$ cat src/rtl/div_unit.sv
// div_unit: multi-cycle radix-2 restoring divider for DIV/DIVU.
// HI holds the remainder and LO the quotient of the last completed divide.
// The FSM walks IDLE -> RUN (WIDTH cycles) -> FIX -> DONE, or goes straight
// from IDLE to FIX on a zero divisor.
module div_unit #(
  parameter int WIDTH = 32
) (
  input  logic             clk,
  input  logic             rst,
  input  logic             start,
  input  logic             signed_op,
  input  logic [WIDTH-1:0] dividend,
  input  logic [WIDTH-1:0] divisor,
  input  logic             abort,
  output logic             busy,
  output logic             done,
  output logic             div_by_zero,
  output logic [WIDTH-1:0] hi,
  output logic [WIDTH-1:0] lo
);

  localparam int CW = $clog2(WIDTH);

  typedef enum logic [1:0] {
    IDLE = 2'd0,
    RUN  = 2'd1,
    FIX  = 2'd2,
    DONE = 2'd3
  } state_t;

  state_t           state_r;
  state_t           state_nxt_s;

  logic [WIDTH-1:0] rem_r;       // partial remainder, always < divisor magnitude
  logic [WIDTH-1:0] quo_r;       // dividend bits shifted out, quotient bits shifted in
  logic [WIDTH-1:0] dvs_r;       // divisor magnitude
  logic [WIDTH-1:0] dvd_raw_r;   // untouched dividend, reported as HI on divide by zero
  logic             dvd_neg_r;
  logic             dvs_neg_r;
  logic             sgn_r;
  logic             zero_r;
  logic [CW-1:0]    cnt_r;

  logic [WIDTH:0]   rem_sh_s;    // remainder after the shift, one bit wider
  logic [WIDTH:0]   diff_s;      // trial subtraction result
  logic             ge_s;        // trial subtraction did not borrow
  logic [WIDTH-1:0] q_fix_s;
  logic [WIDTH-1:0] r_fix_s;
  logic             take_s;      // accept a new request this cycle

  // Magnitude of an operand; only negated for signed ops with the sign bit set.
  function automatic logic [WIDTH-1:0] mag(input logic [WIDTH-1:0] v, input logic sgn);
    if (sgn && v[WIDTH-1]) begin
      mag = (~v) + WIDTH'(1);
    end else begin
      mag = v;
    end
  endfunction

  // Two's complement negate, used by the sign fix-up step.
  function automatic logic [WIDTH-1:0] neg(input logic [WIDTH-1:0] v);
    neg = (~v) + WIDTH'(1);
  endfunction

  // Shift/trial-subtract datapath and sign correction of the final result.
  always_comb begin
    take_s   = start & ~abort;
    rem_sh_s = {rem_r, quo_r[WIDTH-1]};
    diff_s   = rem_sh_s - {1'b0, dvs_r};
    ge_s     = ~diff_s[WIDTH];
    if (sgn_r && (dvd_neg_r ^ dvs_neg_r)) begin
      q_fix_s = neg(quo_r);
    end else begin
      q_fix_s = quo_r;
    end
    if (sgn_r && dvd_neg_r) begin
      r_fix_s = neg(rem_r);
    end else begin
      r_fix_s = rem_r;
    end
  end

  // State register.
  always_ff @(posedge clk) begin
    if (rst) begin
      state_r <= IDLE;
    end else begin
      state_r <= state_nxt_s;
    end
  end

  // Next-state logic; abort wins over everything else while an op is in flight.
  always_comb begin
    state_nxt_s = state_r;
    case (state_r)
      IDLE: begin
        if (take_s) begin
          state_nxt_s = (divisor == {WIDTH{1'b0}}) ? FIX : RUN;
        end else begin
          state_nxt_s = IDLE;
        end
      end
      RUN: begin
        if (abort) begin
          state_nxt_s = IDLE;
        end else if (cnt_r == {CW{1'b0}}) begin
          state_nxt_s = FIX;
        end else begin
          state_nxt_s = RUN;
        end
      end
      FIX: begin
        if (abort) begin
          state_nxt_s = IDLE;
        end else begin
          state_nxt_s = DONE;
        end
      end
      DONE:    state_nxt_s = IDLE;
      default: state_nxt_s = IDLE;
    endcase
  end

  // Status outputs decoded straight from the state register.
  always_comb begin
    busy = 1'b0;
    done = 1'b0;
    case (state_r)
      RUN:     busy = 1'b1;
      FIX:     busy = 1'b1;
      DONE:    done = 1'b1;
      default: begin
        busy = 1'b0;
        done = 1'b0;
      end
    endcase
  end

  // Operand capture, one quotient bit per RUN cycle, result write at FIX exit.
  always_ff @(posedge clk) begin
    if (rst) begin
      rem_r       <= {WIDTH{1'b0}};
      quo_r       <= {WIDTH{1'b0}};
      dvs_r       <= {WIDTH{1'b0}};
      dvd_raw_r   <= {WIDTH{1'b0}};
      dvd_neg_r   <= 1'b0;
      dvs_neg_r   <= 1'b0;
      sgn_r       <= 1'b0;
      zero_r      <= 1'b0;
      cnt_r       <= {CW{1'b0}};
      hi          <= {WIDTH{1'b0}};
      lo          <= {WIDTH{1'b0}};
      div_by_zero <= 1'b0;
    end else begin
      case (state_r)
        IDLE: begin
          if (take_s) begin
            rem_r     <= {WIDTH{1'b0}};
            quo_r     <= mag(dividend, signed_op);
            dvs_r     <= mag(divisor, signed_op);
            dvd_raw_r <= dividend;
            dvd_neg_r <= signed_op & dividend[WIDTH-1];
            dvs_neg_r <= signed_op & divisor[WIDTH-1];
            sgn_r     <= signed_op;
            zero_r    <= (divisor == {WIDTH{1'b0}});
            cnt_r     <= CW'(WIDTH - 1);
          end
        end
        RUN: begin
          if (!abort) begin
            rem_r <= ge_s ? diff_s[WIDTH-1:0] : rem_sh_s[WIDTH-1:0];
            quo_r <= {quo_r[WIDTH-2:0], ge_s};
            cnt_r <= cnt_r - CW'(1);
          end
        end
        FIX: begin
          if (!abort) begin
            if (zero_r) begin
              lo          <= {WIDTH{1'b1}};
              hi          <= dvd_raw_r;
              div_by_zero <= 1'b1;
            end else begin
              lo          <= q_fix_s;
              hi          <= r_fix_s;
              div_by_zero <= 1'b0;
            end
          end
        end
        default: begin
          cnt_r <= cnt_r;
        end
      endcase
    end
  end

endmodule
$ cat config.mk
export PLATFORM = asap7
export DESIGN_NAME = div_unit
export DESIGN_NICKNAME = d
export VERILOG_FILES = /design/src/rtl/div_unit.sv
export SDC_FILE = /design/constraint.sdc
export NUM_CORES = 1
export LEC_CHECK = 0
export BUFFER_PORTS_ARGS = -buffer_cell BUFx2_ASAP7_75t_R
export CAP_MARGIN = 20
export CORE_MARGIN = 2
export CORE_UTILIZATION = 45
export CORNER = BC
export CTS_BUF_LIST = BUFx16f_ASAP7_75t_R
export DETAILED_ROUTE_END_ITERATION = 6
export GPL_TIMING_DRIVEN = 1
export PLACE_DENSITY_LB_ADDON = 0.05
export SYNTH_ARGS = -nofsm -noshare
export SYNTH_HDL_FRONTEND = slang
export SYNTH_SLANG_ARGS = --single-unit
$ cat constraint.sdc
# times in ps, capacitances in fF
create_clock -name clk -period 643 [get_ports clk]
set_clock_uncertainty 20 [all_clocks]
set_input_delay 128.6 -clock clk [delete_from_list [all_inputs] [get_ports clk]]
set_output_delay 128.6 -clock clk [all_outputs]
set_load 0.5 [all_outputs]
# --- After elaboration in Yosys (flattened, before gate mapping) ---
# Index checks and enable logic that the tools add are counted.
totals:
  reg_bits: 204
  wordCells: 71
  out_inout_bits: 67
op_classes:
  bitwise_logic: 10
  reduce_logical: 12
  n_eq_ne: 5
  add_sub_neg: 6
  mux: 25
ops:
  columns: ["cell", "count"]
  rows:
  - ["two-way mux 32 bit", 11]
  - ["adder 32 x 1 -> 32 bit (second input constant)", 4]
  - ["NOT 32 bit", 4]
  - ["one-hot mux 32 bit (2 select lines)", 2]
  - ["subtractor 33 x 32 -> 33 bit", 1]
  - ["zero test 32 bit", 1]
  - ["two-way mux 2 bit", 5]
  - ["two-way mux 5 bit", 2]
  - ["one-hot mux 5 bit (2 select lines)", 1]
  - ["one-hot mux 2 bit (4 select lines)", 1]
  - ["zero test 5 bit", 1]
  - ["subtractor 5 x 1 -> 5 bit (second input constant)", 1]
  - ["equality test 2 bit (second input constant)", 2]
  - ["logical AND 1 bit", 4]
  - ["!= test 2 bit (second input constant)", 2]
  - ["AND reduction 2 bit", 2]
  - ["bitwise AND 1 bit", 3]
  - ["two-way mux 1 bit", 3]
  - ["AND reduction 3 bit", 1]
  - ["equality test 2 x 1 -> 1 bit (second input constant)", 1]
  - ["zero test 2 bit", 1]
  - ["NOT 1 bit", 2]
  - ["nonzero test 2 bit", 1]
  - ["OR reduction 2 bit", 1]
  - ["XOR 1 bit", 1]

# --- Depth between registers and ports, before layout ---
# Gate-level depths: netlist of run 1.
depth:
  word_depth: 5
  ltp_mapped: 14

# --- Worst setup path before layout of run 1 ---
# Ideal clock, no wire load.
synth_timing:
  kind: "input -> register"
  startpoint: "input port divisor[4]"
  endpoint: "register state_r[1]"
  path_stages: 10
  required_ps: 607.6
  slack_ps: 179.2
  t_arrival_ps: 428.4
  path_buffers: 0
  cell_sequence: "OR5x1 OR4x2 OR4x2 OR4x2 OR3x2 OR3x2 OR4x2 OR3x1 OA211x2 NOR2x2"
synth_via:
  elab_chain_cells: 4
synth_lines:
  columns: ["item", "line", "source"]
  rows:
  - ["start, declared", "13", "input logic [WIDTH-1:0] divisor,"]
  - ["zero test 32 bit", "98", "state_nxt_s = (divisor == {WIDTH{1'b0}}) ? FIX : RUN;"]
  - ["two-way mux 2 bit", "98", null]
  - ["two-way mux 2 bit", "97", "if (take_s) begin"]
  - ["one-hot mux 2 bit (4 select lines)", "95", "case (state_r)"]
  - ["end signal, assigned", "88", "state_r <= state_nxt_s;"]
  - ["end, declared", "31", "state_t state_r;"]
# Every way passes these cells.
# A chain may end at the register's enable or synchronous reset.

# --- Final worst setup path of run 1 ---
layout_timing:
  startpoint: "input port divisor[3]"
  endpoint: "register state_r[1]"
# The elaborated chain is that of the path after synthesis.

==> summary.md, run 1 <==
| Metric | Value |
|---|---|
| Post-DP HPWL | 3.84 mm |
| CP Capture Type | flop |
| Post-CTS setup buffers | 0 |
| Largest net degree at the start of global routing | 79 |
| Peak Freq | 2290 MHz |
| GRT overflow | 0 |
| Top-count cell post-synth | DFFHQNx1 |
| Critical path class | input pin to flop |
| Drt first pass iters | 4 |
| Global-route wire length before repair | 7.74 mm |
| Sequential share of the synthesized area | 0.286 |
| Port buffer count | 135 |
| Row Count | 79 |
| Max-slew headroom | 0.379 |
| Vias per cell | 8.25 |
| Run status | complete, no violations |
| Initial DRC count | 430 |
| Initial Utilization | 0.455 |
| Dominant cells by area after synthesis | DFFHQNx1, XNOR2x2, OA211x2 |
| Synth top area share | 0.286 |
| Vias in the first global route | 13.4k |
| Static Leak | 157 nW |
| Vias | 15.3k |
| Max-slew violations | 0 |
| Post_cts resized | 0 |
| Htree depth | 1 |
| Number of synthesized register bits | 204 |
| Fraction of layout cells with a size suffix above 1 | 0.431 |
| Nets | 1762 |
| Synth Net Count | 1730 |
| GRT Total Usage | 0.0925 |
| Number of diodes | 0 |
| Core Area | 457 um2 |
| Cell Area, Synth | 208 um2 |
| Startpoint class of the critical path | input pin |
| Number of setup violations in the final report | 0 |
| Dpl cells | 1833 |
| CTS Buf Count | 14 |
| Syn. warnings | 1 |
| Io pins | 136 |
| Later-pin clock latency in the skew report | 56 ps |
| Horiz. Die Dim | 25.5 um |
| CTS tree | done |
| Post-route antenna net violation count | 0 |
| Final Wtd Congestion | 0.575 |
| Clk sinks | 204 |
| Worst path arrival time | 456 ps |
| Mapped Cells | 1660 |
| CP required | 662 ps |
| DR DRC count | 0 |
| Worst vdd ir | 3530 uV |
| Clock tree buffer depth | 3 |
| Slew @ Worst Pin | 199 ps |
| DIE AREA | 651 um2 |
| Synth Area per Inst | 0.125 um2 |
| Most common library cells after synthesis | DFFHQNx1, INVx1, XNOR2x2, OA211x2, NAND2x1 |
| Share of synthesized flip-flops with an asynchronous set or reset | 0 |
| Finished Layout Cells | 1858 |
| Worst Hold Class | flop to flop |
| Setup TNS | 0 ps |
| Unrepaired setup endpoints after global routing | false |
| Critical path peak fanout | 6 |
| Area leader, netlist | DFFHQNx1 |
| Cell variety after synth | 44 |
| Hold_buf cts | 0 |
| Area growth, synth to finish | 5.80% |
| Crit share post-route | 0.679 |
| Filler cells | 2432 |
| Worst-path clk slew | 14 ps |
| Fin Hold WS | 20.4 ps |
| Final wirelength | 5.19 mm |
| Top_reg_cell synth | DFFHQNx1 |
| WL/cell | 2.79 um |
| Post-layout min period | 437 ps |
| Clk root buf | BUFx16f |
| Die H | 25.5 um |
| Hold Vio Cnt, Final | 0 |
| Pwr dens | 5790 nW/um2 |
| Max Cap Violations | 0 |
[worst max-delay path, cell delays in order]
cell and delay (ps):
BUFx2 13, OR5x1 42, OR4x2 41, OR4x2 38, OR4x2 37, OR3x2 28, OR3x2 28, OR4x2 36
OR3x1 24, OA211x2 30, NOR2x2 7
[where the power goes]
group | switching, W | leakage [nW] | internal, W
combinational | 0.000132 | 118 | 0.000160
sequential | 0.0000334 | 33.4 | 0.000509
clock | 0.000195 | 5.85 | 0.000246
[worst paths after layout]
path              slack (ps)         end        from  depth (start not counted)
hold / removal            20      hi[14]      hi[14]                          1
hold reg to reg           20      hi[14]      hi[14]                          1
setup / recovery         206  state_r[1]  divisor[3]                         11
setup reg to reg         217   rem_r[11]    rem_r[0]                         12
[cell type report]
cell class	count	area, um2	share of cell area
repair buffers	145	10.9	0.0495
inverters	170	7.45	0.0338
clock inverters	7	0.714	0.00324
well taps	158	4.61	0.0209
multi-input cells	1157	132	0.598
flip-flops and latches	204	59.5	0.270
clock buffers	17	5.45	0.0248
[cells in the final DEF (no fill, tap or decap), types with 3 or more instances in the layout]
cell type,synthesis,final
NAND2x1,128,128
AO221x1,43,43
OAI21x1,30,30
BUFx3,1,9
XOR2x2,38,38
OA33x2,3,3
AO22x1,7,7
OR2x2,47,47
OA211x2,138,138
OR4x2,5,5
AO32x1,35,35
MAJx2,12,12
OR3x4,3,3
OR4x1,11,11
AOI211x1,33,33
BUFx16f,0,17
AND4x1,13,13
XNOR2x2,146,146
AND3x1,64,64
BUFx2,125,135
AND5x1,3,3
OR5x1,7,7
AO21x1,91,91
NOR2x1,31,31
AND2x2,79,79
OA21x2,77,77
OR2x4,4,4
INVx2,0,4
DFFHQNx1,204,204
AOI21x1,27,27
INVx1,170,172
OR3x1,64,64
[flip-flops by register name, indices dropped and copies added (netlist names)]
register,count
div_by_zero,1
cnt_r,5
dvs_neg_r,1
lo,32
dvd_neg_r,1
dvs_r,32
rem_r,32
hi,32
quo_r,32
state_r,2
zero_r,1
dvd_raw_r,32
sgn_r,1
[metrics by stage]
stage / utilization / instance area, um2 / total power [W] / setup WS [ps]
after floorplan: - / 208 / 0.000807 / 179
after global placement: 0.468 / 214 / 0.000848 / 156
after detailed placement: 0.468 / 214 / 0.000848 / 154
after CTS: 0.481 / 220 / 0.00128 / 214
after global routing: 0.482 / 220 / 0.00131 / 203
final: 0.482 / 220 / 0.00128 / 206
[cell families after synthesis]
| kind of cell | share of synthesized area |
|---|---|
| adder cells (fa/ha/maj) | 0.00855 |
| AND/OR/NAND/NOR | 0.200 |
| buffers and inverters | 0.0819 |
| flip-flops | 0.286 |
| XOR/XNOR | 0.142 |
| AO/OA/AOI/OAI | 0.282 |
[routing by layer]
layer / share of wire / up-vias / wire length (um) / GRT usage
M4: 0.093 / 81 / 484 / 0.0263
M6: 0 / 0 / 0 / 0
M2: 0.45 / 8611 / 2310 / 0.242
M7: 0 / - / 0 / 0
M1: - / 5844 / - / -
M3: 0.44 / 800 / 2280 / 0.168
M5: 0.021 / 0 / 110 / 0.0158
Note: power is estimated with default switching activity, not from simulation.
==> run 2, diff against run 1 <==
--- a/config.mk
+++ b/config.mk
@@ -5,6 +5,7 @@
 export SDC_FILE = /design/constraint.sdc
 export NUM_CORES = 1
 export LEC_CHECK = 0
+export ABC_AREA = 1
 export BUFFER_PORTS_ARGS = -buffer_cell BUFx2_ASAP7_75t_R
 export CAP_MARGIN = 20
 export CORE_MARGIN = 2
==> constraint.sdc (replaced) <==
# times in ps, capacitances in fF
create_clock -name clk -period 368 [get_ports clk]
set_clock_uncertainty 20 [all_clocks]
set_input_delay 73.6 -clock clk [delete_from_list [all_inputs] [get_ports clk]]
set_output_delay 73.6 -clock clk [all_outputs]
set_load 0.5 [all_outputs]
==> run 2 against run 1 <==
  * Synthesized cell count up 27%
  * Largest cell class unchanged
  * Hold slack lost 7.2 ps
  * Register-to-register slack got worse by 200 ps
  * First-iteration DRC count shrank 47%
  * Sequential cell count did not move
  * Die area up 13%
  * Sequential share of layout area is 3.8 points lower
  * Worst setup slack worse by 190 ps
==> summary.md, run 2 <==
| Metric | Value |
|---|---|
| Run status | complete, no violations |
| Number of synthesized register bits | 204 (unchanged) |
| Row Count | 85 (+7.6%) |
| Sequential share of the synthesized area | 0.247 (-0.0390) |
| Largest net degree at the start of global routing | 66 (-16%) |
| Die H | 27.1 um (+6.4%) |
| Fraction of layout cells with a size suffix above 1 | 0.269 (-0.162) |
| Initial DRC count | 227 (-47%) |
| Reg2reg path depth | 14 (+2) |
| M2 Use GR | 0.259 (+0.0162) |
| Cell variety after synth | 37 (-16%) |
| Core Area | 529 um2 (+16%) |
| Synth top area share | 0.247 (-0.0390) |
| CP required | 389 ps (-274 ps) |
| Worst Hold Class | input pin to flop |
| Startpoint class of the critical path | flop |
| Clk pwr share | 0.322 (-0.023) |
| Most frequent cells in the layout | INVx1, NAND2x1, AOI21x1, DFFHQNx1, AO21x1 |
| Global-route wire length before repair | 9.14 mm (+18%) |
| Unrepaired setup endpoints after global routing | false |
| WL M3 | 2.66 mm (+17%) |
| Post-layout min period | 353 ps |
| GRT overflow | 0 (unchanged) |
| DIE AREA | 737 um2 (+13%) |
| Cell Area, Synth | 241 um2 (+16%) |
| Later-pin clock latency in the skew report | 56 ps (about the same) |
| Clock tree buffer depth | 3 (unchanged) |
| Synth Net Count | 2185 (+26%) |
| Busiest layer in global routing | M2 |
| Post_cts resized | 0 (unchanged) |
| Worst Hold Depth | 2 (+1) |
| Placed Instance Area | 250 um2 (+17%) |
| Clk sinks | 204 (unchanged) |
| Final Wtd Congestion | 0.614 (+6.8%) |
| Vias per cell | 7.45 (-9.8%) |
| Area occupied by multi-input gates | 158 um2 (+20%) |
| Peak Freq | 2830 MHz |
| Max-slew headroom | 0.576 (+0.196) |
| Max Cap Violations | 0 (unchanged) |
| Static Leak | 175 nW (+11%) |
| Gate power share | 0.278 (+0.049) |
| Top_reg_cell synth | DFFHQNx1 |
| Sw Pwr | 0.000778 W (+120%) |
| Critical path class | flop to flop |
| Worst vdd ir | 4020 uV (+14%) |
| Post-CTS setup buffers | 0 (unchanged) |
| Htree depth | 1 (unchanged) |
| Crit Reg-Reg Endpoint | rem_r[20] |
| Most common cell after layout, fill and taps aside | INVx1 |
| Setup WS pre-CTS | 24.8 ps (-129 ps) |
| Share of synthesized flip-flops with an asynchronous set or reset | 0 (unchanged) |
| CP Capture Type | flop |
| Vias | 17.6k (+15%) |
| Synth Area per Inst | 0.114 um2 (-9.1%) |
| Worst hold start | dividend[26] |
| Critical path peak fanout | 32 (+26) |
| DR DRC count | 0 (unchanged) |
| FF-to-FF setup slack | 15 ps (-202 ps) |
| CTS Buf Count | 14 (unchanged) |
| Hold_buf cts | 0 (unchanged) |
| Port buffer count | 135 (unchanged) |
| DR WL M4 | 507 um (+4.8%) |
| Post-route antenna net violation count | 0 (unchanged) |
| WL/cell | 2.59 um (-7.3%) |
| Max-slew violations | 0 (unchanged) |
| Sequential Power Share | 0.400 (-0.026) |
| Syn. warnings | 1 (unchanged) |
| Clk root buf | BUFx16f |
| Hold Vio Cnt, Final | 0 (unchanged) |
| GRT Total Usage | 0.0979 (+0.00546) |
| Post-DP HPWL | 4.88 mm (+27%) |
| Sequential Area | 59.5 um2 (unchanged) |
| Finished Layout Cells | 2364 (+27%) |
| Dominant cells by area after synthesis | DFFHQNx1, AOI21x1, NAND2x1 |
| Horiz. Die Dim | 27.1 um (+6.4%) |
| Io pins | 136 (unchanged) |
| M4 Use GR | 0.0257 (-0.000687) |
| Launching point of the worst reg2reg path | rem_r[0] |
| Worst Slack Setup Final | 14.6 ps (-192 ps) |
| Area leader, netlist | DFFHQNx1 |
| Internal power | 0.00157 W (+72%) |
| Hold Crit Endpoint | dvd_raw_r[26] |
| Final wirelength | 6.12 mm (+18%) |
| WL M2 | 2.83 mm (+22%) |
| Vias in the first global route | 15.8k (+17%) |
| M3 Use GR | 0.179 (+0.0109) |
| Initial Utilization | 0.455 (about the same) |
| Worst path arrival time | 374 ps (-82 ps) |
| Mapped Cells | 2115 (+27%) |
| Slew @ Worst Pin | 136 ps (-62.8 ps) |
| Filler cells | 2924 (+20%) |
| Finished Cell Area | 256 um2 (+16%) |
| Dpl cells | 2340 (+28%) |
| Nets | 2256 (+28%) |
| Most common library cells after synthesis | INVx1, NAND2x1, AOI21x1, DFFHQNx1, AO21x1 |
| Area growth, synth to finish | 6.23% |
| Top-count cell post-synth | INVx1 |
| CTS tree | done |
| Worst-path clk slew | 14 ps (about the same) |
| Setup TNS | 0 ps (unchanged) |
| Crit share post-route | 0.960 |
| Pwr dens | 9170 nW/um2 (+58%) |
| Number of diodes | 0 (unchanged) |
| Drt first pass iters | 4 (unchanged) |
| Number of setup violations in the final report | 0 (unchanged) |
| Net Sw Frac | 0.331 (+0.0487) |
[run 2: changes by cell type in the layout (fill, tap and decap cells not counted), sizes merged, moves of 94 or more]
cell / change
AO21: +94
AOI21: +229
INV: +138
NAND2: +182
NOR2: +122
OA211: -129
XNOR2: -114
[run 2: how the worst max path moves through the flow]
stage	startpoint	endpoint	slack, ps
after CTS	rem_r[0]	rem_r[20]	19
after global placement	rem_r[0]	rem_r[20]	28
after global routing	rem_r[0]	rem_r[20]	3
after floorplan	rem_r[0]	rem_r[1]	69
final	rem_r[0]	rem_r[20]	15
after detailed placement	rem_r[0]	rem_r[20]	25
[run 2: worst max-delay path, cell delays in order (launching register included)]
cell,delay (ps)
DFFHQNx1,49
INVx1,18
FAx1,27
INVx1,16
NAND2x1,17
OAI21x1,12
NAND2x1,14
AOI21x1,12
OAI21x1,13
NAND3x1,12
NAND2x2,29
INVx5,35
NAND2x1,26
NAND2x1,9
AOI21x1,9
[run 2: cells by family after synthesis]
group                    synth area share
AND/OR/NAND/NOR                     0.247
adder cells (fa/ha/maj)          0.000847
AO/OA/AOI/OAI                       0.326
buffers and inverters              0.0982
flip-flops                          0.247
XOR/XNOR                           0.0819
[run 2: routing by layer]
metal | up-vias | share of wire
M7 | - | 0
M6 | 0 | 0
M5 | 0 | 0.019
M4 | 95 | 0.083
M3 | 757 | 0.44
M2 | 9798 | 0.46
M1 | 6950 | -
[run 2: cell type report]
class / count / area share
Inverter: 306 / 0.0535
Timing Repair Buffer: 179 / 0.0554
Clock inverter: 8 / 0.00256
Sequential cell: 204 / 0.232
Clock buffer: 16 / 0.0200
Multi-Input combinational cell: 1481 / 0.617
Tap cell: 170 / 0.0194
[run 2: power groups by stage]
stage | clock (W) | sequential, W | combinational (W)
floorplan | 0 | 0.000952 | 0.000572
global placement | 0 | 0.000967 | 0.000651
detailed placement | 0 | 0.000967 | 0.000651
CTS | 0.000762 | 0.000941 | 0.000653
global route | 0.000787 | 0.000942 | 0.000683
finish | 0.000755 | 0.000940 | 0.000653
[run 2: stage by stage]
stage / util / hold WS, ps / power (W)
3_5_place_dp: 0.473 / 15.8 / 0.00162
3_3_place_gp: 0.473 / 15.6 / 0.00162
6_report: 0.484 / 13.3 / 0.00235
2_1_floorplan: - / 14.3 / 0.00152
5_1_grt: 0.484 / 9.97 / 0.00241
4_1_cts: 0.484 / 7.03 / 0.00236
==> run 3, diff against run 2 <==
--- a/config.mk
+++ b/config.mk
@@ -5,9 +5,7 @@
 export SDC_FILE = /design/constraint.sdc
 export NUM_CORES = 1
 export LEC_CHECK = 0
-export ABC_AREA = 1
 export BUFFER_PORTS_ARGS = -buffer_cell BUFx2_ASAP7_75t_R
-export CAP_MARGIN = 20
 export CORE_MARGIN = 2
 export CORE_UTILIZATION = 45
 export CORNER = BC
==> run 3 against run 2 <==
  * Non-clock buffer count increased by 40
  * Utilization up 1.2 points
  * Critical path depth is the same
  * Sequential power barely moved
  * First-iteration DRC count grew 62%
  * Sequential share of layout area up 3.0 points
  * Die area down 12%
  * Via count fell by 11%
  * Combinational power is 18% lower
  * Hold slack improved by 6.9 ps
  * Routed wire length down 12%
  * Highest routed layer unchanged
==> summary.md, run 3 (same netlist as run 1, synthesis figures left out) <==
| Metric | Value |
|---|---|
| Post-layout min period | 357 ps (+3.47 ps) |
| Launching point of the worst reg2reg path | dvs_r[0] |
| Worst path arrival time | 387 ps (+13 ps) |
| Clk pwr share | 0.341 (+0.019) |
| Core Area | 457 um2 (-14%) |
| GRT Total Usage | 0.0951 (-0.00283) |
| Max-slew violations | 0 (unchanged) |
| FF-to-FF setup slack | 11 ps (-3 ps) |
| Worst hold start | hi[7] |
| Sequential Power Share | 0.419 (+0.019) |
| Pwr dens | 9880 nW/um2 (+7.7%) |
| Clock tree buffer depth | 3 (unchanged) |
| Clk root buf | BUFx16f |
| Critical path class | flop to flop |
| DIE AREA | 651 um2 (-12%) |
| Horiz. Die Dim | 25.5 um (-6.0%) |
| Peak Freq | 2800 MHz (-0.97%) |
| Crit share post-route | 0.970 (+0.00942) |
| Unrepaired setup endpoints after global routing | false |
| Later-pin clock latency in the skew report | 56 ps (about the same) |
| Worst Slack Setup Final | 11.1 ps (-3.47 ps) |
| Die H | 25.5 um (-6.0%) |
| Slowest-stage cell, CP | DFFHQNx1 |
| Hold Vio Cnt, Final | 0 (unchanged) |
| CP max stage delay | 40 ps (-9 ps) |
| Slew @ Worst Pin | 150 ps (+14.1 ps) |
| Initial DRC count | 367 (+62%) |
| Initial Utilization | 0.455 (about the same) |
| Clk sinks | 204 (unchanged) |
| Worst Hold Class | flop to flop |
| Io pins | 136 (unchanged) |
| Internal power | 0.00161 W (+2.5%) |
| Htree depth | 1 (unchanged) |
| Startpoint class of the critical path | flop |
| Worst Hold Depth | 1 (-1) |
| Row Count | 79 (-7.1%) |
| Reg2reg path depth | 14 (unchanged) |
| Worst vdd ir | 5720 uV (+42%) |
| Hold Crit Endpoint | hi[7] |
| Sw Pwr | 0.000632 W (-19%) |
| Global-route wire length before repair | 7.96 mm (-13%) |
| Net Sw Frac | 0.282 (-0.0491) |
| Static Leak | 166 nW (-4.9%) |
| Area growth, synth to finish | 8.99% |
| Cells along the critical path | INVx1 > NAND2x1 > FAx1 > INVx1 > MAJx2 > AOI211x1 > OR4x1 > AO21x1 > AO21x1 > AO21x2 > AND2x2 > BUFx6f > OR3x1 > AO32x1 |
| Setup TNS | 0 ps (unchanged) |
| GRT overflow | 0 (unchanged) |
| Gate power share | 0.240 (-0.038) |
| CTS tree | done |
| Nets | 1836 (-19%) |
| Buf+Inv Stages, Crit Path | 3 (unchanged) |
| Worst-path clk slew | 15 ps (about the same) |
| Largest net degree at the start of global routing | 54 (-18%) |
| Final Core Density | 0.496 (+0.0123) |
| DR DRC count | 0 (unchanged) |
| Hold_buf cts | 0 (unchanged) |
| Post-DP HPWL | 4.12 mm (-15%) |
| Final Wtd Congestion | 0.568 (-7.5%) |
| Run status | complete, no violations |
| Port buffer count | 135 (unchanged) |
| CP Capture Type | flop |
| Setup WS pre-CTS | -22.4 ps (-47.2 ps) |
| Final wirelength | 5.36 mm (-12%) |
| Vias per cell | 8.12 (+9.1%) |
| CP required | 398 ps (+10 ps) |
| Post-route antenna net violation count | 0 (unchanged) |
| Max-slew headroom | 0.531 (-0.0442) |
| Max Cap Violations | 0 (unchanged) |
| Number of diodes | 0 (unchanged) |
| Critical path peak fanout | 21 (-34%) |
| WL/cell | 2.77 um (+7.2%) |
| CTS Buf Count | 14 (unchanged) |
| Crit-path leading delay family | compound AO/OA/AOI/OAI gates |
| Fraction of layout cells with a size suffix above 1 | 0.457 (+0.188) |
| Vias | 15.7k (-11%) |
| Most frequent cells in the layout | DFFHQNx1, INVx1, XNOR2x2, OA211x2, BUFx2 |
| Number of setup violations in the final report | 0 (unchanged) |
| Vias in the first global route | 13.7k (-13%) |
| Most common cell after layout, fill and taps aside | DFFHQNx1 |
| Drt first pass iters | 4 (unchanged) |
| Crit Reg-Reg Endpoint | rem_r[17] |
[run 3: changes by cell type in the layout (fill, tap and decap cells not counted), sizes merged, moves of 94 or more]
cell	delta
XNOR2	+114
INV	-139
NOR2	-122
AO21	-94
OA211	+129
NAND2	-182
AOI21	-229
[run 3: metrics by stage]
| stage | total power, W | cell area, um2 | hold slack, ps | std cells |
|---|---|---|---|---|
| floorplan | 0.00141 | 208 | 19.0 | 1660 |
| global placement | 0.00150 | 221 | 20.3 | 1906 |
| detailed placement | 0.00150 | 221 | 20.0 | 1906 |
| CTS | 0.00225 | 227 | 20.3 | 1929 |
| global route | 0.00230 | 227 | 20.7 | 1931 |
| finish | 0.00224 | 227 | 20.2 | 1931 |
[run 3: repair_timing]
action / 4_1_cts / 5_1_grt
hold endpoints to repair: 0 / 0
gates resized for setup: 0 / 2
setup buffers: 0 / 2
setup endpoints to repair: 0 / 25
[run 3: how the worst max path moves through the flow]
stage	slack, ps	depth (start not counted)	end	from
after detailed placement	-22	11	state_r[1]	divisor[0]
final	11	14	rem_r[17]	dvs_r[0]
after floorplan	-30	10	state_r[1]	divisor[0]
after global placement	-22	11	state_r[1]	divisor[0]
after CTS	2	13	rem_r[14]	rem_r[0]
after global routing	1	9	hi[26]	rem_r[0]
[run 3: power by group through the flow]
stage	clock (W)	sequential [W]	combinational (W)
floorplan	0	0.000954	0.000456
global placement	0	0.000966	0.000532
detailed placement	0	0.000966	0.000533
CTS	0.000772	0.000941	0.000536
global route	0.000794	0.000942	0.000560
finish	0.000764	0.000940	0.000538
[run 3: area by class of cell]
type                       count  area, um2
clock buffer                  17       5.45
clock inverter                 6      0.627
fill                        2437        230
inverter                     170       7.46
multi-input combinational   1157        132
sequential                   204       59.5
tap                          158       4.61
timing repair buffer         219       17.6
[run 3: layer usage]
metal,wire length (um),vias to the layer above,track usage,share of wire
M1,-,5991,-,-
M6,0,0,0,0
M3,2380,801,0.177,0.44
M7,0,-,0,0
M4,469,80,0.0196,0.088
M2,2400,8817,0.251,0.45
M5,113,0,0.0160,0.021
